File: src/rtl/mem_arbiter.sv
// mem_arbiter: shares one single-port memory between instruction fetch (I)
// and load/store (D). One transaction in flight at a time: IDLE arbitrates
// and latches a request, REQ offers it to memory, RSP waits for the reply and
// routes it back to the port that owns the transaction.
//
// Ports:
//   clk, rst                       clock, synchronous active-high reset
//   if_req_valid/ready, if_addr    fetch request handshake
//   if_rsp_valid, if_rsp_data      fetch response (one-cycle pulse, data held)
//   d_req_valid/ready, d_addr,
//   d_we, d_wdata, d_wstrb         load/store request handshake
//   d_rsp_valid, d_rsp_data        load/store response (data 0 for stores)
//   mem_req_valid/ready, mem_addr,
//   mem_we, mem_wdata, mem_wstrb   request to memory (fields held while waiting)
//   mem_rsp_valid, mem_rsp_data    memory response
//   busy                           transaction in progress (REQ or RSP)
module mem_arbiter #(
    parameter int ADDR_WIDTH     = 32,
    parameter int DATA_WIDTH     = 32,
    parameter int MAX_DATA_BURST = 4
) (
    input  logic                    clk,
    input  logic                    rst,
    input  logic                    if_req_valid,
    output logic                    if_req_ready,
    input  logic [ADDR_WIDTH-1:0]   if_addr,
    output logic                    if_rsp_valid,
    output logic [DATA_WIDTH-1:0]   if_rsp_data,
    input  logic                    d_req_valid,
    output logic                    d_req_ready,
    input  logic [ADDR_WIDTH-1:0]   d_addr,
    input  logic                    d_we,
    input  logic [DATA_WIDTH-1:0]   d_wdata,
    input  logic [DATA_WIDTH/8-1:0] d_wstrb,
    output logic                    d_rsp_valid,
    output logic [DATA_WIDTH-1:0]   d_rsp_data,
    output logic                    mem_req_valid,
    input  logic                    mem_req_ready,
    output logic [ADDR_WIDTH-1:0]   mem_addr,
    output logic                    mem_we,
    output logic [DATA_WIDTH-1:0]   mem_wdata,
    output logic [DATA_WIDTH/8-1:0] mem_wstrb,
    input  logic                    mem_rsp_valid,
    input  logic [DATA_WIDTH-1:0]   mem_rsp_data,
    output logic                    busy
);
    localparam int STRB_WIDTH   = DATA_WIDTH / 8;
    localparam int STREAK_WIDTH = $clog2(MAX_DATA_BURST + 1);
    localparam logic [STREAK_WIDTH-1:0] STREAK_MAX = STREAK_WIDTH'(MAX_DATA_BURST);
    localparam logic [STREAK_WIDTH-1:0] STREAK_ONE = STREAK_WIDTH'(1'b1);

    typedef enum logic [1:0] {
        ST_IDLE = 2'd0,
        ST_REQ  = 2'd1,
        ST_RSP  = 2'd2
    } state_t;

    state_t                  state_r;
    state_t                  state_next_s;
    logic                    owner_d_r;     // 1: D owns the transaction, 0: I
    logic [STREAK_WIDTH-1:0] streak_r;      // D grants in a row while I waited
    logic [ADDR_WIDTH-1:0]   addr_r;
    logic                    we_r;
    logic [DATA_WIDTH-1:0]   wdata_r;
    logic [STRB_WIDTH-1:0]   wstrb_r;
    logic                    if_rsp_valid_r;
    logic [DATA_WIDTH-1:0]   if_rsp_data_r;
    logic                    d_rsp_valid_r;
    logic [DATA_WIDTH-1:0]   d_rsp_data_r;
    logic                    mem_req_valid_r;
    logic                    busy_r;
    logic                    grant_d_s;
    logic                    grant_i_s;

    // Arbitration: D wins unless I has waited through a full D streak.
    // Held off during reset so no request is acknowledged while rst is high.
    always_comb begin
        grant_d_s = 1'b0;
        grant_i_s = 1'b0;
        if ((state_r == ST_IDLE) && !rst) begin
            if (d_req_valid && !(if_req_valid && (streak_r == STREAK_MAX))) begin
                grant_d_s = 1'b1;
            end else if (if_req_valid) begin
                grant_i_s = 1'b1;
            end else begin
                grant_d_s = 1'b0;
                grant_i_s = 1'b0;
            end
        end else begin
            grant_d_s = 1'b0;
            grant_i_s = 1'b0;
        end
    end

    // Next-state logic for the IDLE -> REQ -> RSP transaction sequence.
    always_comb begin
        state_next_s = state_r;
        case (state_r)
            ST_IDLE: begin
                if (grant_d_s || grant_i_s) begin
                    state_next_s = ST_REQ;
                end else begin
                    state_next_s = ST_IDLE;
                end
            end
            ST_REQ: begin
                if (mem_req_ready) begin
                    state_next_s = ST_RSP;
                end else begin
                    state_next_s = ST_REQ;
                end
            end
            ST_RSP: begin
                if (mem_rsp_valid) begin
                    state_next_s = ST_IDLE;
                end else begin
                    state_next_s = ST_RSP;
                end
            end
            default: state_next_s = ST_IDLE;
        endcase
    end

    // State register plus status flags decoded from the next state.
    always_ff @(posedge clk) begin
        if (rst) begin
            state_r         <= ST_IDLE;
            mem_req_valid_r <= 1'b0;
            busy_r          <= 1'b0;
        end else begin
            state_r         <= state_next_s;
            mem_req_valid_r <= (state_next_s == ST_REQ);
            busy_r          <= (state_next_s != ST_IDLE);
        end
    end

    // Latch the granted request; fields then stay put until the next grant.
    always_ff @(posedge clk) begin
        if (rst) begin
            owner_d_r <= 1'b0;
            addr_r    <= {ADDR_WIDTH{1'b0}};
            we_r      <= 1'b0;
            wdata_r   <= {DATA_WIDTH{1'b0}};
            wstrb_r   <= {STRB_WIDTH{1'b0}};
        end else if (grant_d_s) begin
            owner_d_r <= 1'b1;
            addr_r    <= d_addr;
            we_r      <= d_we;
            wdata_r   <= d_wdata;
            wstrb_r   <= d_wstrb;
        end else if (grant_i_s) begin
            owner_d_r <= 1'b0;
            addr_r    <= if_addr;
            we_r      <= 1'b0;
            wdata_r   <= {DATA_WIDTH{1'b0}};
            wstrb_r   <= {STRB_WIDTH{1'b0}};
        end
    end

    // Streak counter: counts D grants that made a waiting I wait longer.
    // Cannot overflow: at STREAK_MAX with I waiting, D is never granted.
    always_ff @(posedge clk) begin
        if (rst) begin
            streak_r <= {STREAK_WIDTH{1'b0}};
        end else if (grant_d_s) begin
            streak_r <= if_req_valid ? (streak_r + STREAK_ONE) : {STREAK_WIDTH{1'b0}};
        end else if (grant_i_s) begin
            streak_r <= {STREAK_WIDTH{1'b0}};
        end
    end

    // Route the memory reply to the owner as a one-cycle pulse; data holds.
    always_ff @(posedge clk) begin
        if (rst) begin
            if_rsp_valid_r <= 1'b0;
            if_rsp_data_r  <= {DATA_WIDTH{1'b0}};
            d_rsp_valid_r  <= 1'b0;
            d_rsp_data_r   <= {DATA_WIDTH{1'b0}};
        end else begin
            if_rsp_valid_r <= 1'b0;
            d_rsp_valid_r  <= 1'b0;
            if ((state_r == ST_RSP) && mem_rsp_valid) begin
                if (owner_d_r) begin
                    d_rsp_valid_r <= 1'b1;
                    d_rsp_data_r  <= we_r ? {DATA_WIDTH{1'b0}} : mem_rsp_data;
                end else begin
                    if_rsp_valid_r <= 1'b1;
                    if_rsp_data_r  <= mem_rsp_data;
                end
            end
        end
    end

    assign if_req_ready  = grant_i_s;
    assign d_req_ready   = grant_d_s;
    assign if_rsp_valid  = if_rsp_valid_r;
    assign if_rsp_data   = if_rsp_data_r;
    assign d_rsp_valid   = d_rsp_valid_r;
    assign d_rsp_data    = d_rsp_data_r;
    assign mem_req_valid = mem_req_valid_r;
    assign mem_addr      = addr_r;
    assign mem_we        = we_r;
    assign mem_wdata     = wdata_r;
    assign mem_wstrb     = wstrb_r;
    assign busy          = busy_r;

endmodule

File: config.mk
export PLATFORM = asap7
export DESIGN_NAME = mem_arbiter
export DESIGN_NICKNAME = d
export VERILOG_FILES = /design/src/rtl/mem_arbiter.sv
export SDC_FILE = /design/constraint.sdc
export NUM_CORES = 1
export LEC_CHECK = 0
export ABC_AREA = 1
export BUFFER_PORTS_ARGS = -buffer_cell BUFx3_ASAP7_75t_R
export CAP_MARGIN = 0
export CORE_ASPECT_RATIO = 1.2
export CORE_MARGIN = 1
export CORE_UTILIZATION = 42
export CORNER = WC
export CTS_CLUSTER_DIAMETER = 20
export DETAILED_ROUTE_END_ITERATION = 10
export PLACE_DENSITY = 0.8
export SLEW_MARGIN = 25
export SYNTH_ARGS = -nofsm -noshare
export SYNTH_HDL_FRONTEND = slang
export SYNTH_SLANG_ARGS = --single-unit
File: constraint.sdc
# times in ps, capacitances in fF
create_clock -name clk -period 485 [get_ports clk]
set_input_delay 72.75 -clock clk [delete_from_list [all_inputs] [get_ports clk]]
set_output_delay 72.75 -clock clk [all_outputs]
set_load 10 [all_outputs]
# == Word-level counts from Yosys, hierarchy flattened ==
# Index checks and enable logic that the tools add are counted.
# word_totals
elab_cells,57
out_inout_bits,139
reg_bits,143
input_bits,139
# classes
eq_ne,4
n_bitwise,2
n_mux,24
n_reduce_logical,13
add_sub_neg,1
# op_table
op,n
$mux 32,5
$mux 1,11
$mux 3,3
$mux 4,2
$pmux 2 s3,1
$eq 2x1->1 const B,2
$logic_and 1x1->1,4
$mux 2,2
$reduce_and 2->1,2
$reduce_bool 2->1,2
$add 3x1->3 const B,1
$eq 3x3->1 const B,1
$eq 2x2->1 const B,1
$logic_not 1->1,2
$logic_not 2->1,1
$not 1->1,2
$reduce_or 2->1,1
$logic_or 1x1->1,1

# == Depth between registers and ports, before layout ==
# depth
ltp_word,10
mapped_depth,10
depth_no_buf,7

# == Worst setup path after synthesis ==
# No wires, ideal clock.
# synth_path
path_type,register to output
from,reg streak_r[0]
to,out if_req_ready
stages_incl_launch_ff,6
n_path_buf,2
arrival_ps,350.9
path_slack_ps,61.4
required_ps,412.2
path_cell_list,DFFHQNx1 AND2x2 AOI21x1 BUFx3 BUFx3 NOR2x1
# synth_via
elab_chain_cells,6
# synth_lines
element,line,rtl
from (decl),61,logic [STREAK_WIDTH-1:0] streak_r;
from (signal assigned),164,streak_r <= {STREAK_WIDTH{1'b0}};
from (signal assigned),166,streak_r <= if_req_valid ? (streak_r + STREAK_ONE) : {STREAK_WIDTH{1'b0}};
from (signal assigned),168,streak_r <= {STREAK_WIDTH{1'b0}};
$eq 3x3->1,81,if (d_req_valid && !(if_req_valid && (streak_r == STREAK_MAX))) begin
$logic_and 1x1->1,81,
$logic_not 1->1,81,
$logic_and 1x1->1,81,
$mux 1,81,
$mux 1,80,if ((state_r == ST_IDLE) && !rst) begin
to (decl),25,"output logic if_req_ready,"
# Every way passes these cells.

# == Worst setup path after layout ==
# layout_path
from,reg state_r[0]
to,out d_req_ready
# layout_via
elab_chain_cells,3
# layout_lines
element,line,rtl
from (decl),58,state_t state_r;
from (signal assigned),131,state_r <= state_next_s;
$logic_not 2->1,80,
$logic_and 1x1->1,80,
$mux 1,80,
to (decl),30,"output logic d_req_ready,"
# Every way passes these cells.

==> flow_summary.ini <==
[worst_hold_path]
holdPathStages = 5
hold_path.class = input pin to flop
hold_path_end = mem_addr[15]
min_from = if_addr[15]

[grt]
grt_max_degree = 64
grt_pass1_vias = 8026
grt.overflow.total = 0
grt.total_usage_pct = 9.44
grt_pass1_wl_um = 3800

[synthesis]
synth_area_um2 = 103
synth-simple-area-share_pct = 22.6
synth_cell_types = 23
synthAdderAreaFrac_pct = 0
synth_top_area_share_pct = 40.2
yosysWarnings = 1
syn-instance-count = 857
yosysTopAreaCell = DFFHQNx1
synth-compound-area-share_pct = 24.2
synth-xor-area-share_pct = 0.156
synth.area.top_cells = DFFHQNx1 (40%), OAI21x1 (11%), NAND2x1 (10%)
synth_seq_cells = 142
synth_nets = 996
synth_comb_area_leader = compound AO/OA/AOI/OAI gates
syn_area_per_cell_um2 = 0.120
seq_area_frac_synth_pct = 40.2

[floorplanning]
dieHeight_um = 19.1
dieArea_um2 = 312
core_area_um2 = 242
ios = 278
num_rows = 63
die_width_um = 16.3
start_util_pct = 42.4

[worst_setup_path]
worst_setup_path_end_kind = output pin
crit_fanout = 8
r2r-start = streak_r[0]
cpPeakStageDelay_ps = 86
crit_chain = NAND2x1 -> NOR2x2 -> NAND2x2 -> INVx5 -> BUFx6f
critPathBufInv = 2
r2r_slack_ps = 26
rr_worst_depth = 8
cp_data_arrival_time_ps = 389
critical_path_class = flop to output pin
r2r-end = mem_addr[1]
crit_required_ps = 412
crit_slowest_cell = DFFHQNx1
cpLargestDelayFamily = simple AND/OR/NAND/NOR gates
start_kind = flop

[place]
place_congestion = 0.549
place_hpwl_um = 1730
port_buffers = 277

[drt]
vias = 8306
wl_m2_um = 804
wl_um = 2430
wl_m4_um = 260
drc = 0
dr.pass1.iters = 4
drt_iter0_drc = 203
vias_per_cell = 6.02
wire_per_inst_um = 1.76
wl_m3_um = 1190
postRouteAntennaNets = 0

[timing]
setup_viol = 0
fin_skew_ps = 8.83
report.final.hold_viol_count = 0
worstMarginPinSlew_ps = 221
max-slew-margin-rel_pct = 31.0
post-route-min-period_ps = 462
fin_setup_tns_ps = 0
rsz0062_at_grt = no
period_share_pct = 95.2
drv_slew = 0
fmax_mhz = 2170

[run]
max_cap_violations = 0

[cts]
htree_levels = 4
numCtsBuffers = 17
cts.sinks = 142
cts_tree = built
clockBufferDepth = 2
clk_latency_ps = 124
path_clk_slew_ps = 23
root_buffer = BUFx4

[finish]
syn_to_final_growth_pct = 39.4
diodes = 0
fin_util_pct = 59.2
drive_gt1_share_pct = 37.9
final_nets = 1380

[pwr]
ir_drop_mv = 3.37
p_per_area_nw_per_um2 = 5320
p_leak_nw = 2010

[run_status]
status = finished clean
## worst register-to-register path: cells and delay by family (launching register included)
family	cells	stage delay (ps)
compound gates	1	39
flops	1	81
simple gates	4	150
buf+inv	3	165
## power breakdown
part / total, mW / switching [mW] / leakage (nW) / internal [mW]
Sequential: 0.294 / 0.00364 / 370 / 0.290
Combinational: 0.179 / 0.111 / 1520 / 0.0672
Clock: 0.290 / 0.108 / 117 / 0.183
Total: 0.763 / 0.222 / 2010 / 0.540
## metrics by stage
stage	worst slack [ps]	std cells	total power, mW	hold slack (ps)	instance area, um2
global route	1.04	1380	0.784	-0.257	143
finish	23.4	1380	0.763	5.34	143
global placement	50.3	1218	0.465	77.7	128
detailed placement	44.3	1218	0.466	78.5	128
floorplan	61.4	857	0.421	75.6	103
CTS	1.91	1356	0.764	0.0756	142
## synth_stat cells
master,number
NOR2x1,72
NAND3x1,2
OR4x1,1
NOR3x1,1
AND3x1,31
AO32x1,1
OR2x2,1
BUFx6f,4
AND4x1,1
AOI21x1,74
INVx1,178
OR3x1,35
INVx2,3
BUFx4f,2
BUFx3,13
BUFx2,45
NAND2x1,118
AOI22x1,31
DFFHQNx1,142
XOR2x2,1
OAI21x1,97
AND2x2,1
OA21x2,3
## cells by family (layout without fill, tap and decap cells)
| kind of cell | after synthesis | after routing |
|---|---|---|
| simple gates | 263 | 263 |
| xor+xnor | 1 | 1 |
| flops | 142 | 142 |
| compound gates | 206 | 206 |
| buf+inv | 245 | 642 |
## final cells by class
cell class / instances / area (um2)
clock buffers: 27 / 5.39
clock inverters: 5 / 0.394
fillers: 1148 / 99.0
inverters: 181 / 8.05
multi-input cells: 470 / 48.5
flip-flops and latches: 142 / 41.4
well taps: 126 / 3.67
repair buffers: 429 / 36.1
## worst max-delay path by stage
stage | startpoint | endpoint | slack [ps] | cells after the start
3_3_place_gp | state_r[1] | mem_addr[8] | 50 | 6
6_report | state_r[0] | d_req_ready | 23 | 5
4_1_cts | state_r[0] | d_req_ready | 2 | 5
2_1_floorplan | streak_r[0] | if_req_ready | 61 | 5
5_1_grt | state_r[0] | d_req_ready | 1 | 5
3_5_place_dp | state_r[1] | mem_addr[10] | 44 | 6
## registers in the layout, summed over array words and instances, names as in the netlist
| signal | cells |
|---|---|
| d_rsp_data | 32 |
| if_rsp_data | 32 |
| mem_addr | 32 |
| mem_wdata | 32 |
| mem_wstrb | 4 |
| streak_r | 3 |
| state_r | 2 |
| busy | 1 |
| d_rsp_valid | 1 |
| if_rsp_valid | 1 |
| mem_we | 1 |
| owner_d_r | 1 |
## repair_timing
item | CTS | global route
resized for setup | 7 | 4
pin swaps | 4 | 4
hold buffers | 99 | 15
cloned | 0 | 0
setup endpoints to repair | 2 | 26
setup buffers | 7 | 9
endpoints found under the hold margin | 124 | 13
## cell usage in the layout, fill, tap and decap left out, types with 3 or more instances in the layout
cell type    n
AND3x1      31
BUFx6f       4
OAI21x1     97
NAND2x1    116
OR3x1       35
BUFx10      20
DFFHQNx1   141
BUFx2      136
BUFx3      283
BUFx5        4
AOI22x1     31
INVx1      177
AOI21x1     74
INVx3        4
BUFx4f       5
NOR2x1      71
OA21x2       3
## routing by layer
layer | share of wire [%] | up-vias | track usage (%)
M1 | - | 3417 | -
M2 | 33 | 4206 | 18.4
M3 | 49 | 510 | 19.0
M4 | 11 | 173 | 4.25
M5 | 7.0 | 0 | 4.55
M6 | 0 | 0 | 0
M7 | 0 | - | 0
No activity file was read; power rests on OpenSTA's default activity.
